**src/rtl/pll_seq_ctrl.sv**
```systemverilog
// PLL bring-up sequencer: programs divider/VCO/loop-filter registers, verifies them by
// readback, enables the PLL and qualifies lock with bounded retries and a disable-first shutdown.
module pll_seq_ctrl #(
  parameter int LOCK_TIMEOUT = 1024,
  parameter int LOCK_STABLE  = 16,
  parameter int MAX_RETRY    = 2
) (
  input  logic       clk,
  input  logic       rst_n,
  input  logic       start,
  input  logic       abort,
  input  logic [7:0] cfg_div,
  input  logic [3:0] cfg_vco,
  input  logic [5:0] cfg_lpf,
  input  logic       pll_lock,
  output logic [7:0] reg_addr,
  output logic [7:0] reg_wdata,
  output logic       reg_wen,
  output logic       reg_ren,
  input  logic [7:0] reg_rdata,
  output logic       busy,
  output logic       locked,
  output logic       fail,
  output logic [1:0] err_code,
  output logic       lost_lock
);

  localparam int TW = $clog2(LOCK_TIMEOUT + 1);
  localparam int SW = $clog2(LOCK_STABLE + 1);
  localparam int RW = (MAX_RETRY > 0) ? $clog2(MAX_RETRY + 1) : 1;
  localparam logic [TW-1:0] TMO_LIM   = TW'(LOCK_TIMEOUT);
  localparam logic [SW-1:0] STAB_LIM  = SW'(LOCK_STABLE);
  localparam logic [RW-1:0] RETRY_LIM = RW'(MAX_RETRY);

  typedef enum logic [3:0] {
    IDLE      = 4'd0,
    WR_DIV    = 4'd1,
    WR_VCO    = 4'd2,
    WR_LPF    = 4'd3,
    RD_DIV    = 4'd4,
    RD_VCO    = 4'd5,
    RD_LPF    = 4'd6,
    CHK       = 4'd7,
    EN        = 4'd8,
    WAIT_LOCK = 4'd9,
    LOCKED    = 4'd10,
    DIS       = 4'd11,
    FAIL      = 4'd12
  } state_t;

  state_t        state_r, state_s, dis_tgt_r, dis_tgt_s;
  logic          sync1_r, lock_r;
  logic [TW-1:0] tmo_r, tmo_s, tmo_inc_s;
  logic [SW-1:0] stab_r, stab_s, stab_inc_s;
  logic [RW-1:0] retry_r, retry_s;
  logic [1:0]    err_pend_r, err_pend_s, err_code_s;
  logic [7:0]    cap_div_r, cap_div_s;
  logic [3:0]    cap_vco_r, cap_vco_s;
  logic [5:0]    cap_lpf_r, cap_lpf_s;
  logic          capture_s, lost_s;
  logic          wen_s, ren_s;
  logic [7:0]    addr_s, wdata_s;

  // Both counters saturate so a stuck state can never wrap back into a false match.
  assign tmo_inc_s  = (tmo_r == TMO_LIM) ? tmo_r : tmo_r + TW'(1);
  assign stab_inc_s = !lock_r ? {SW{1'b0}} : ((stab_r == STAB_LIM) ? stab_r : stab_r + SW'(1));

  assign cap_div_s = capture_s ? cfg_div : cap_div_r;
  assign cap_vco_s = capture_s ? cfg_vco : cap_vco_r;
  assign cap_lpf_s = capture_s ? cfg_lpf : cap_lpf_r;

  // Next-state logic; abort overrides everything outside IDLE and FAIL.
  always_comb begin
    state_s    = state_r;
    dis_tgt_s  = dis_tgt_r;
    tmo_s      = tmo_r;
    stab_s     = stab_r;
    retry_s    = retry_r;
    err_pend_s = err_pend_r;
    err_code_s = err_code;
    capture_s  = 1'b0;
    lost_s     = 1'b0;
    if (abort && (state_r != IDLE) && (state_r != FAIL)) begin
      state_s   = (state_r == DIS) ? IDLE : DIS;
      dis_tgt_s = IDLE;
    end else begin
      case (state_r)
        IDLE, FAIL: begin
          if (start) begin
            capture_s  = 1'b1;
            retry_s    = {RW{1'b0}};
            err_pend_s = 2'd0;
            err_code_s = 2'd0;
            state_s    = WR_DIV;
          end else begin
            state_s = state_r;
          end
        end
        WR_DIV: state_s = WR_VCO;
        WR_VCO: state_s = WR_LPF;
        WR_LPF: state_s = RD_DIV;
        RD_DIV: state_s = RD_VCO;
        RD_VCO: begin
          if (reg_rdata != cap_div_r) begin
            state_s = DIS; dis_tgt_s = FAIL; err_pend_s = 2'd1;
          end else begin
            state_s = RD_LPF;
          end
        end
        RD_LPF: begin
          if (reg_rdata != {4'b0000, cap_vco_r}) begin
            state_s = DIS; dis_tgt_s = FAIL; err_pend_s = 2'd1;
          end else begin
            state_s = CHK;
          end
        end
        CHK: begin
          if (reg_rdata != {2'b00, cap_lpf_r}) begin
            state_s = DIS; dis_tgt_s = FAIL; err_pend_s = 2'd1;
          end else begin
            state_s = EN;
          end
        end
        EN: begin
          state_s = WAIT_LOCK;
          tmo_s   = {TW{1'b0}};
          stab_s  = {SW{1'b0}};
        end
        WAIT_LOCK: begin
          tmo_s  = tmo_inc_s;
          stab_s = stab_inc_s;
          if (stab_inc_s == STAB_LIM) begin
            state_s = LOCKED;
          end else if (tmo_inc_s == TMO_LIM) begin
            state_s = DIS;
            if (retry_r < RETRY_LIM) begin
              retry_s   = retry_r + RW'(1);
              dis_tgt_s = EN;
            end else begin
              dis_tgt_s  = FAIL;
              err_pend_s = 2'd2;
            end
          end else begin
            state_s = WAIT_LOCK;
          end
        end
        LOCKED: begin
          if (!lock_r) begin
            lost_s  = 1'b1;
            state_s = WAIT_LOCK;
            tmo_s   = {TW{1'b0}};
            stab_s  = {SW{1'b0}};
          end else begin
            state_s = LOCKED;
          end
        end
        DIS: begin
          state_s = dis_tgt_r;
          if (dis_tgt_r == FAIL) begin
            err_code_s = err_pend_r;
          end else begin
            err_code_s = err_code;
          end
        end
        default: state_s = IDLE;
      endcase
    end
  end

  // Bus decode of the state being entered, so the registered strobes line up with the state.
  always_comb begin
    wen_s   = 1'b0;
    ren_s   = 1'b0;
    addr_s  = 8'h00;
    wdata_s = 8'h00;
    case (state_s)
      WR_DIV: begin wen_s = 1'b1; addr_s = 8'h00; wdata_s = cap_div_s; end
      WR_VCO: begin wen_s = 1'b1; addr_s = 8'h01; wdata_s = {4'b0000, cap_vco_s}; end
      WR_LPF: begin wen_s = 1'b1; addr_s = 8'h02; wdata_s = {2'b00, cap_lpf_s}; end
      RD_DIV: begin ren_s = 1'b1; addr_s = 8'h00; end
      RD_VCO: begin ren_s = 1'b1; addr_s = 8'h01; end
      RD_LPF: begin ren_s = 1'b1; addr_s = 8'h02; end
      EN:     begin wen_s = 1'b1; addr_s = 8'h03; wdata_s = 8'h01; end
      DIS:    begin wen_s = 1'b1; addr_s = 8'h03; wdata_s = 8'h00; end
      default: begin wen_s = 1'b0; ren_s = 1'b0; addr_s = 8'h00; wdata_s = 8'h00; end
    endcase
  end

  // State, counters, lock synchronizer, captured config and registered outputs.
  always_ff @(posedge clk or negedge rst_n) begin
    if (!rst_n) begin
      state_r    <= IDLE;
      dis_tgt_r  <= IDLE;
      sync1_r    <= 1'b0;
      lock_r     <= 1'b0;
      tmo_r      <= {TW{1'b0}};
      stab_r     <= {SW{1'b0}};
      retry_r    <= {RW{1'b0}};
      err_pend_r <= 2'd0;
      cap_div_r  <= 8'h00;
      cap_vco_r  <= 4'h0;
      cap_lpf_r  <= 6'h00;
      reg_addr   <= 8'h00;
      reg_wdata  <= 8'h00;
      reg_wen    <= 1'b0;
      reg_ren    <= 1'b0;
      busy       <= 1'b0;
      locked     <= 1'b0;
      fail       <= 1'b0;
      err_code   <= 2'd0;
      lost_lock  <= 1'b0;
    end else begin
      state_r    <= state_s;
      dis_tgt_r  <= dis_tgt_s;
      sync1_r    <= pll_lock;
      lock_r     <= sync1_r;
      tmo_r      <= tmo_s;
      stab_r     <= stab_s;
      retry_r    <= retry_s;
      err_pend_r <= err_pend_s;
      cap_div_r  <= cap_div_s;
      cap_vco_r  <= cap_vco_s;
      cap_lpf_r  <= cap_lpf_s;
      reg_addr   <= addr_s;
      reg_wdata  <= wdata_s;
      reg_wen    <= wen_s;
      reg_ren    <= ren_s;
      busy       <= !(state_s inside {IDLE, LOCKED, FAIL});
      locked     <= (state_s == LOCKED);
      fail       <= (state_s == FAIL);
      err_code   <= err_code_s;
      lost_lock  <= lost_s;
    end
  end

endmodule

```
**config.mk**
```make
export PLATFORM = asap7
export DESIGN_NAME = pll_seq_ctrl
export DESIGN_NICKNAME = d
export VERILOG_FILES = /design/src/rtl/pll_seq_ctrl.sv
export SDC_FILE = /design/constraint.sdc
export NUM_CORES = 1
export LEC_CHECK = 0
export BUFFER_PORTS_ARGS = -buffer_cell BUFx2_ASAP7_75t_R
export CAP_MARGIN = 15
export CORE_MARGIN = 1.5
export CORE_UTILIZATION = 45
export CORNER = TC
export CTS_CLUSTER_SIZE = 14
export DETAILED_ROUTE_END_ITERATION = 6
export HOLD_SLACK_MARGIN = 15.0
export PLACE_DENSITY = 0.68
export REMOVE_ABC_BUFFERS = 1
export SLEW_MARGIN = 5
export SYNTH_ARGS = -nofsm -noshare
export SYNTH_HDL_FRONTEND = slang
export SYNTH_SLANG_ARGS = --single-unit
```
**constraint.sdc**
```tcl
# times in ps, capacitances in fF
create_clock -name clk -period 360 [get_ports clk]
set_clock_uncertainty 10 [all_clocks]
set_input_delay 36 -clock clk [delete_from_list [all_inputs] [get_ports clk]]
set_output_delay 36 -clock clk [all_outputs]
set_load 5 [all_outputs]
```
==> results of run 1 <==
## per-layer routing
| metal | vias up | track usage |
|---|---|---|
| M1 | 1665 | - |
| M5 | 0 | 0.0307 |
| M4 | 43 | 0.0180 |
| M7 | - | 0 |
| M6 | 0 | 0 |
| M3 | 222 | 0.145 |
| M2 | 2343 | 0.163 |
## flip-flops by register name, summed over array words and instances (netlist names), 4 cells and up
signal     cells
cap_div_r      8
tmo_r         11
reg_wdata      8
cap_vco_r      4
cap_lpf_r      6
stab_r         5
state_r        4
## cells in the final DEF (no fill, tap or decap), drive strengths merged
cell / count
AO22: 3
XNOR2: 11
OR4: 11
OA21: 28
AO21: 24
AND3: 13
AND2: 16
OAI21: 20
AND5: 4
NAND2: 33
OR2: 11
NOR3: 5
AOI22: 1
AO31: 1
AO32: 1
BUF: 149
OA211: 9
OR3: 22
DFFASRHQN: 64
NOR2: 11
TIELO: 6
AND4: 10
INV: 44
XOR2: 12
NAND3: 2
TIEHI: 64
AO221: 3
OAI22: 1
AOI21: 8
OA31: 1
AO222: 3
## cells by family after synthesis
family / Yosys count
AO/OA/AOI/OAI: 103
flip-flops: 64
buffers and inverters: 59
XOR/XNOR: 23
other: 2
AND/OR/NAND/NOR: 138
## report_power, final
part	total, W	switching, W	internal [W]	leakage (nW)
clock network	0.000145	0.0000894	0.0000561	1.92
logic	0.000639	0.000318	0.000321	41.0
registers	0.000334	0.0000549	0.000279	10.6
total	0.00112	0.000462	0.000656	53.5
## synthesized netlist by cell type, types with 10 or more instances
library cell and number:
BUFx2_ASAP7_75t_R 18, AND3x1_ASAP7_75t_R 13, XNOR2x2_ASAP7_75t_R 11, INVx1_ASAP7_75t_R 37, XOR2x2_ASAP7_75t_R 12, DFFASRHQNx1_ASAP7_75t_R 64
OAI21x1_ASAP7_75t_R 20, AND2x2_ASAP7_75t_R 16, OA21x2_ASAP7_75t_R 28, NOR2x1_ASAP7_75t_R 11, OR3x1_ASAP7_75t_R 21, OR2x2_ASAP7_75t_R 10
AO21x1_ASAP7_75t_R 24, NAND2x1_ASAP7_75t_R 33, OR4x1_ASAP7_75t_R 11
## critical path, stage by stage, from the launching register on
cell and delay [ps]:
DFFASRHQNx1_ASAP7_75t_R 71, XOR2x2_ASAP7_75t_R 41, AND4x1_ASAP7_75t_R 46, AO21x1_ASAP7_75t_R 31
OA211x2_ASAP7_75t_R 29, AND4x2_ASAP7_75t_R 37, AND2x2_ASAP7_75t_R 32, AO22x1_ASAP7_75t_R 26
BUFx2_ASAP7_75t_R 19
## final timing paths
path | end | slack (ps) | cells past startpoint
min reg2reg | lock_r$_DFF_PN0_ | 33 | 1
max reg2reg | reg_wdata[4]$_DFF_PN0_ | 4 | 8
min in group asynchronous | cap_vco_r[3]$_DFF_PN0_ | 26 | 5
min | cap_lpf_r[3]$_DFF_PN0_ | 18 | 4
max in group asynchronous | err_pend_r[0]$_DFFE_PN0P_ | 258 | 5
max | reg_wdata[4]$_DFF_PN0_ | 4 | 8
## area by class of cell
cell class | instances | area [sq um]
Clock buffer | 9 | 0.919
Clock inverter | 7 | 0.685
Fill cell | 654 | 48.1
Inverter | 37 | 1.63
Multi-Input combinational cell | 264 | 28.3
Sequential cell | 64 | 24.3
Tap cell | 80 | 2.33
Tie cell | 70 | 3.06
Timing Repair Buffer | 140 | 10.8
## what timing repair did
action,CTS,global route
setup buffers,0,1
hold buffers,59,2
setup endpoints to repair,0,3
gates resized for setup,0,3
hold endpoints to repair,59,2
## per-stage QoR
stage | util | instance area [sq um] | hold slack, ps | TNS (ps) | setup slack [ps]
6_report | 0.600 | 72.0 | 18.4 | 0 | 4.34
4_1_cts | 0.597 | 71.7 | 15.3 | 0 | 6.28
2_1_floorplan | - | 57.2 | 4.84 | -557 | -51.4
5_1_grt | 0.600 | 72.0 | 15.2 | 0 | 0.445
3_3_place_gp | 0.548 | 65.8 | 31.5 | 0 | 14.9
3_5_place_dp | 0.548 | 65.8 | 31.5 | 0 | 13.6
==> flow_metrics.tcl, run 1 <==
set metrics [dict create \
    status "finished clean" \
    clk_pin_slew_worst_paths_ps 25 \
    cts_num_sinks 64 \
    ys_seq_elements 64 \
    synth_top_area_frac 0.433 \
    syn_to_final_growth_pct 28.6 \
    timing.max_slew.rel_slack 0.597 \
    cts-htree-levels 3 \
    pin_count_of_the_biggest_net_entering_global_routing 35 \
    critical_path.startpoint "cap_div_r[4]$_DFF_PN0_" \
    synth-adder-area-share 0 \
    chipHeight_um 14.2 \
    floorplan.core_area_sq_um 120 \
    synth_xor_area_frac 0.0659 \
    placement.io_buffers 48 \
    fin_nets 617 \
    final.min_clock_period_ps 356 \
    detail_route.vias_per_cell 6.37 \
    layout_worst_path_cycle_share 0.988 \
    drive_gt1_frac 0.431 \
    drv_slew 0 \
    area_leader_netlist "DFFASRHQNx1_ASAP7_75t_R" \
    worstReg2RegStart "cap_div_r[4]$_DFF_PN0_" \
    hold_path.startpoint "cfg_lpf[3]" \
    ant_nets 0 \
    chipWidth_um 14.2 \
    syn_area_sq_um 56.0 \
    total_power_w 0.00112 \
    grt_first_pass_wirelength_um 1870 \
    critical_path_required_ps 401 \
    drt_iter0_markers 156 \
    count_of_pins_on_the_block_boundary 55 \
    holdCritPathClass "input port to flop" \
    p_per_area_mw_per_mm2 15500 \
    drt_pass1_iterations 3 \
    wire_per_inst_um 1.73 \
    synth_sequential_area_ratio 0.433 \
    drc_errors 0 \
    cp_data_arrival_time_ps 396 \
    rsz0062_at_grt "no" \
    gr-total-overflow 0 \
    insertion_delay_of_the_later_clocked_pin_in_the_worst_skew_pair_ps 64 \
    first_global_vias 4082 \
    cp_max_fo 6 \
    grt.total_usage 0.0728 \
    route.m3.wl_um 571 \
    antennaDiodeCount 0 \
    largest_family_of_logic_cells_by_synthesized_area "simple AND/OR/NAND/NOR gates" \
    highest_layer "M5" \
    clk_path_buf_depth 2 \
    end_kind "flop" \
    power_leakage_nw 53.5 \
    placementRows 40 \
    cts_tree "built" \
    worstSetupStartpointType "flop" \
    routabilityCongestion 0.572 \
    yosys.area_share.simple 0.233 \
    non_filler_instances 671 \
    post_synthesis_compound_gate_area_fraction 0.205 \
    timing.max_cap.violations 0 \
    clock_tree.root_cell "BUFx4_ASAP7_75t_R" \
    setup_viol_count_final 0 \
    fp.dieArea_sq_um 200 \
    dp.final_hpwl_um 876 \
    finalWirelength_um 1160 \
    total_number_of_yosys_warnings 1 \
    timing.fmax_mhz 2810 \
    async_flop_share 1.00 \
    worst-slew-pin-transition_ps 129 \
    hold_viol 0 \
    syn_area_per_cell_sq_um 0.144 \
    synth_cells 389 \
    crit_type "flop to flop" \
    initial_utilization 0.466 \
    total_vias_in_the_final_route 4273 \
    leading_post_synthesis_cells_by_cell_area "DFFASRHQNx1_ASAP7_75t_R (43%), NAND2x1_ASAP7_75t_R (5.2%), OA21x2_ASAP7_75t_R (5.1%)" \
    cts_buffers 9 \
    routed_m4_length_um 89 \
    irDropWorstVdd_v 0.00884 \
    synth-main-ff-cell "DFFASRHQNx1_ASAP7_75t_R" \
    cell_count_after_placement 593 \
    wl_m2_um 441 \
    yosysUniqueCellTypes 38 \
]
Power figures use the tool's default switching activity.
==> run 2, diff against run 1 <==
Settings changed: PLACE_DENSITY 0.68 to 0.65.
Clock period 360 ps to 415 ps, I/O delays scaled along.
==> run 2 against run 1 <==
Against the previous run:
- total power decreased by 17%
- largest power group unchanged
- worst hold slack about the same
- critical path type unchanged
- core utilization decreased by 2.4 points
- register-to-register slack improved by 13 ps
- global-route usage decreased by 0.060 points
- fmax decreased by 11%
- sequential power decreased by 11%
==> flow_metrics.tcl, run 2 (same netlist as run 1, synthesis figures left out) <==
set metrics [dict create \
    hold_path.startpoint "pll_lock" \
    count_of_pins_on_the_block_boundary 55 \
    post_cts.repair.setup_buffers 0 \
    crit_type "flop to flop" \
    clk_path_buf_depth 2 \
    critPathTopFamily "compound AO/OA/AOI/OAI gates" \
    initial_utilization 0.466 \
    worst_hold_path.num_cells 4 \
    power_leakage_nw 48.9 \
    total_vias_in_the_final_route 4115 \
    minimum_setup_slack_among_reg_to_reg_paths_ps 17 \
    cts_tree "built" \
    holdCritPathClass "input port to flop" \
    largestRegisters "tmo_r (11), cap_div_r (8), reg_wdata (8)" \
    chipWidth_um 14.2 \
    timing.fmax_mhz 2510 \
    cts-htree-levels 3 \
    placement.io_buffers 48 \
    detail_route.vias_per_cell 6.46 \
    cp_max_fo 10 \
    cts_repair_resize_count 0 \
    post_route_core_utilization 0.576 \
    total_power_w 0.000926 \
    layout.cells.most_common_list "BUFx2_ASAP7_75t_R (93), DFFASRHQNx1_ASAP7_75t_R (64), TIEHIx1_ASAP7_75t_R (64), INVx1_ASAP7_75t_R (37), NAND2x1_ASAP7_75t_R (33)" \
    most_common_library_cell_in_the_layout_ignoring_fill_and_taps "BUFx2_ASAP7_75t_R" \
    worst-slew-pin-transition_ps 182 \
    clock_tree.root_cell "BUFx4_ASAP7_75t_R" \
    timing.reg2reg.worst_path_depth 7 \
    path_buf_inv 1 \
    clk_pin_slew_worst_paths_ps 22 \
    ant_nets 0 \
    pin_count_of_the_biggest_net_entering_global_routing 40 \
    end_kind "flop" \
    critical_path.cell_chain "INVx1, AND4x1, NAND3x1, AO32x1, OA211x2, OA211x2, AO221x2" \
    rsz0062_at_grt "no" \
    hold-worst-slack_ps 18.4 \
    layout_worst_path_cycle_share 0.959 \
    gr-total-overflow 0 \
    cts_num_sinks 64 \
    floorplan.core_area_sq_um 120 \
    first_global_vias 3954 \
    p_per_area_mw_per_mm2 13400 \
    largest_register_ffs 11 \
    final.min_clock_period_ps 398 \
    drv_slew 0 \
    cts_buffers 9 \
    fin_nets 584 \
    routabilityCongestion 0.574 \
    fp.dieArea_sq_um 200 \
    wire_per_inst_um 1.76 \
    antennaDiodeCount 0 \
    timing.max_cap.violations 0 \
    fin_tns_setup_ps 0 \
    crit_path_top_delay_cell "DFFASRHQNx1_ASAP7_75t_R" \
    cp_data_arrival_time_ps 444 \
    drc_errors 0 \
    hold_viol 0 \
    placementRows 40 \
    worstSetupStartpointType "flop" \
    irDropWorstVdd_v 0.00748 \
    timing.max_slew.rel_slack 0.432 \
    finalWirelength_um 1120 \
    drive_gt1_frac 0.391 \
    critical_path.reg2reg.endpoint "reg_addr[0]$_DFF_PN0_" \
    grt_first_pass_wirelength_um 1850 \
    status "finished clean" \
    critical_path_required_ps 461 \
    drt_iter0_markers 161 \
    hold_end "sync1_r$_DFF_PN0_" \
    syn_to_final_growth_pct 23.5 \
    final.fill_count 657 \
    crit_path_max_incr_delay_ps 92 \
    max_flop_register "tmo_r" \
    worstReg2RegStart "state_r[2]$_DFF_PN0_" \
    grt.total_usage 0.0722 \
    drt_pass1_iterations 3 \
    setup_viol_count_final 0 \
    timing.critical_path.mode_cell "OA211x2_ASAP7_75t_R" \
    dp.final_hpwl_um 857 \
    chipHeight_um 14.2 \
    insertion_delay_of_the_later_clocked_pin_in_the_worst_skew_pair_ps 64 \
    cts_hold_buf 44 \
]
## run 2: cell count changes in the layout (fill, tap and decap cells not counted), moves of 2 or more
cell,delta
BUFx2_ASAP7_75t_R,-16
BUFx3_ASAP7_75t_R,-16
INVx6_ASAP7_75t_R,-3
INVx3_ASAP7_75t_R,+2
## run 2: worst max-delay path by stage
stage                     slack (ps)                     to                 start  depth (start not counted)
after floorplan                    4   tmo_r[9]$_DFFE_PN0P_  state_r[0]$_DFF_PN0_                          7
after global placement            30  reg_addr[0]$_DFF_PN0_  state_r[2]$_DFF_PN0_                          7
after detailed placement          27  reg_addr[0]$_DFF_PN0_  state_r[2]$_DFF_PN0_                          7
after CTS                         21  reg_addr[0]$_DFF_PN0_  state_r[2]$_DFF_PN0_                          7
after global routing               7  reg_addr[0]$_DFF_PN0_  state_r[2]$_DFF_PN0_                          7
final                             17  reg_addr[0]$_DFF_PN0_  state_r[2]$_DFF_PN0_                          7
## run 2: metal layers
layer	global-route usage	up-vias	routed length (um)
M1	-	1598	-
M2	0.162	2248	439
M3	0.139	220	532
M4	0.0218	49	88
M5	0.0321	0	62
M6	0	0	0
M7	0	-	0
## run 2: layout make-up
cell class	instances	area [sq um]	area share
Timing Repair Buffer	107	8.12	0.117
Tie cell	70	3.06	0.0443
Inverter	37	1.62	0.0234
Tap cell	80	2.33	0.0337
Clock buffer	10	1.09	0.0158
Multi-Input combinational cell	264	28.3	0.409
Clock inverter	5	0.394	0.00569
Sequential cell	64	24.3	0.351
## run 2: per-stage QoR
stage	area [sq um]	setup WS, ps	cells
6_report	69.2	17.0	637
5_1_grt	69.2	7.28	637
4_1_cts	69.1	21.4	636
3_5_place_dp	64.4	26.6	577
3_3_place_gp	64.4	30.1	577
2_1_floorplan	57.2	3.63	435
## run 2: worst min-delay path, delay by kind of cell
kind | cells | cell delay (ps)
buffers and inverters | 4 | 66
## run 2: report_power, final
part | switching [W] | internal [W]
registers | 0.0000562 | 0.000242
logic | 0.000259 | 0.000248
clock network | 0.0000683 | 0.0000522
total | 0.000383 | 0.000542
==> run 3, diff against run 2 <==
Settings changed: CORE_UTILIZATION 45 to 50, PLACE_DENSITY 0.65 to 0.71.
==> run 3 against run 2 <==
Against the previous run:
- critical path depth did not move
- combinational power barely moved
- global-route usage rose by 0.41 points
- largest power group unchanged
==> flow_metrics.tcl, run 3 (same netlist as run 1, synthesis figures left out) <==
set metrics [dict create \
    rsz0062_at_grt "no" \
    largest_register_ffs 11 \
    cts_tree "built" \
    largestRegisters "tmo_r (11), cap_div_r (8), reg_wdata (8)" \
    clk_pin_slew_worst_paths_ps 35 \
    floorplan.core_area_sq_um 108 \
    detail_route.vias_per_cell 6.59 \
    critPathTopFamily "compound AO/OA/AOI/OAI gates" \
    worstSetupStartpointType "flop" \
    finalWirelength_um 1170 \
    hold_viol 0 \
    fp.dieArea_sq_um 185 \
    clock_tree.root_cell "BUFx2_ASAP7_75t_R" \
    status "finished clean" \
    insertion_delay_of_the_later_clocked_pin_in_the_worst_skew_pair_ps 66 \
    hold_path.startpoint "cfg_lpf[3]" \
    register_area_sq_um 24.3 \
    final.min_clock_period_ps 390 \
    drc_errors 0 \
    drv_slew 0 \
    timing.max_cap.violations 0 \
    layout_worst_path_cycle_share 0.939 \
    critical_path_required_ps 464 \
    gr-total-overflow 0 \
    chipHeight_um 13.6 \
    timing.max_slew.rel_slack 0.532 \
    fin_tns_setup_ps 0 \
    wire_per_inst_um 1.79 \
    power_leakage_nw 49.4 \
    drive_gt1_frac 0.411 \
    irDropWorstVdd_v 0.00619 \
    setup_viol_count_final 0 \
    initial_utilization 0.518 \
    depth_of_the_critical_timing_path_with_buffers_and_inverters_included 7 \
    hold_end "cap_lpf_r[3]$_DFF_PN0_" \
    cts_buffers 9 \
    p_per_area_mw_per_mm2 13000 \
    placement.io_buffers 48 \
    cts_repair_resize_count 0 \
    end_kind "flop" \
    cp_max_fo 8 \
    drt_pass1_iterations 4 \
    dp.final_hpwl_um 843 \
    worst_hold_path.num_cells 4 \
    minimum_setup_slack_among_reg_to_reg_paths_ps 25 \
    fin_nets 602 \
    total_vias_in_the_final_route 4298 \
    path_buf_inv 0 \
    grt.total_usage 0.0763 \
    drt_iter0_markers 67 \
    timing.fmax_mhz 2560 \
    total_power_w 0.000906 \
    first_global_vias 3825 \
    antennaDiodeCount 0 \
    placementRows 38 \
    worstReg2RegStart "state_r[3]$_DFF_PN0_" \
    layout.cells.most_common_list "BUFx2_ASAP7_75t_R (125), DFFASRHQNx1_ASAP7_75t_R (64), TIEHIx1_ASAP7_75t_R (64), INVx1_ASAP7_75t_R (37), NAND2x1_ASAP7_75t_R (33)" \
    max_flop_register "tmo_r" \
    cts_num_sinks 64 \
    ant_nets 0 \
    chipWidth_um 13.6 \
    syn_to_final_growth_pct 24.9 \
    critical_path.cell_chain "NAND2x1, OR3x1, OR4x1, AO32x1, OA211x2, OA211x2, AO221x2" \
    pin_count_of_the_biggest_net_entering_global_routing 51 \
    critical_path.reg2reg.endpoint "reg_addr[0]$_DFF_PN0_" \
    clk_path_buf_depth 2 \
    count_of_pins_on_the_block_boundary 55 \
    cp_data_arrival_time_ps 439 \
    routabilityCongestion 0.591 \
    final.fill_count 574 \
    most_common_library_cell_in_the_layout_ignoring_fill_and_taps "BUFx2_ASAP7_75t_R" \
    timing.critical_path.mode_cell "OA211x2_ASAP7_75t_R" \
    worst-slew-pin-transition_ps 150 \
    crit_path_top_delay_cell "DFFASRHQNx1_ASAP7_75t_R" \
    grt_first_pass_wirelength_um 1820 \
    crit_type "flop to flop" \
    holdCritPathClass "input port to flop" \
    timing.reg2reg.worst_path_depth 7 \
    multi_input_comb_area_sq_um 28.3 \
    crit_path_max_incr_delay_ps 91 \
    cts-htree-levels 3 \
]
==> run 3: power by group <==
part / internal (W) / switching [W]
Sequential: 0.000241 / 0.0000570
Combinational: 0.000248 / 0.000260
Clock: 0.0000317 / 0.0000682
Total: 0.000521 / 0.000385
==> run 3: worst max path at each step <==
stage / from / end / slack (ps)
global placement: reg_rdata[4] / reg_addr[0]$_DFF_PN0_ / 43
floorplan: state_r[0]$_DFF_PN0_ / tmo_r[9]$_DFFE_PN0P_ / 4
finish: state_r[3]$_DFF_PN0_ / reg_addr[0]$_DFF_PN0_ / 25
detailed placement: state_r[3]$_DFF_PN0_ / reg_addr[0]$_DFF_PN0_ / 38
CTS: state_r[3]$_DFF_PN0_ / reg_addr[0]$_DFF_PN0_ / 29
global route: state_r[3]$_DFF_PN0_ / reg_addr[0]$_DFF_PN0_ / 17
==> run 3: area by class of cell <==
class,count,share of cell area
repair buffers,125,0.133
inverters,37,0.0231
clock buffers,11,0.0115
multi-input cells,264,0.404
tie cells,70,0.0438
clock inverters,5,0.00563
flip-flops and latches,64,0.347
well taps,76,0.0317
==> run 3: routing by layer <==
metal,vias up,wire length [um],GRT usage
M7,-,0,0
M6,0,0,0
M5,6,65,0.0317
M4,58,95,0.0185
M3,251,573,0.151
M2,2348,432,0.173
M1,1635,-,-
==> run 3: stage by stage <==
step | hold slack, ps | area, sq um | instances | setup WS [ps] | util
3_5_place_dp | 37.0 | 63.9 | 570 | 38.1 | 0.592
4_1_cts | 15.1 | 68.8 | 636 | 29.1 | 0.637
6_report | 21.6 | 70.0 | 652 | 25.1 | 0.648
2_1_floorplan | 10.3 | 57.2 | 435 | 3.63 | -
5_1_grt | 16.1 | 70.0 | 652 | 16.8 | 0.648
3_3_place_gp | 36.9 | 63.9 | 570 | 42.5 | 0.592
==> run 3: worst min-delay path, delay by kind of cell <==
family	cells	cell delay, ps
buffers and inverters	3	49
AO/OA/AOI/OAI	1	23
==> run 3: repair_timing <==
action	CTS	global route
hold endpoints to repair	43	17
hold buffers	50	16
setup buffers	0	0
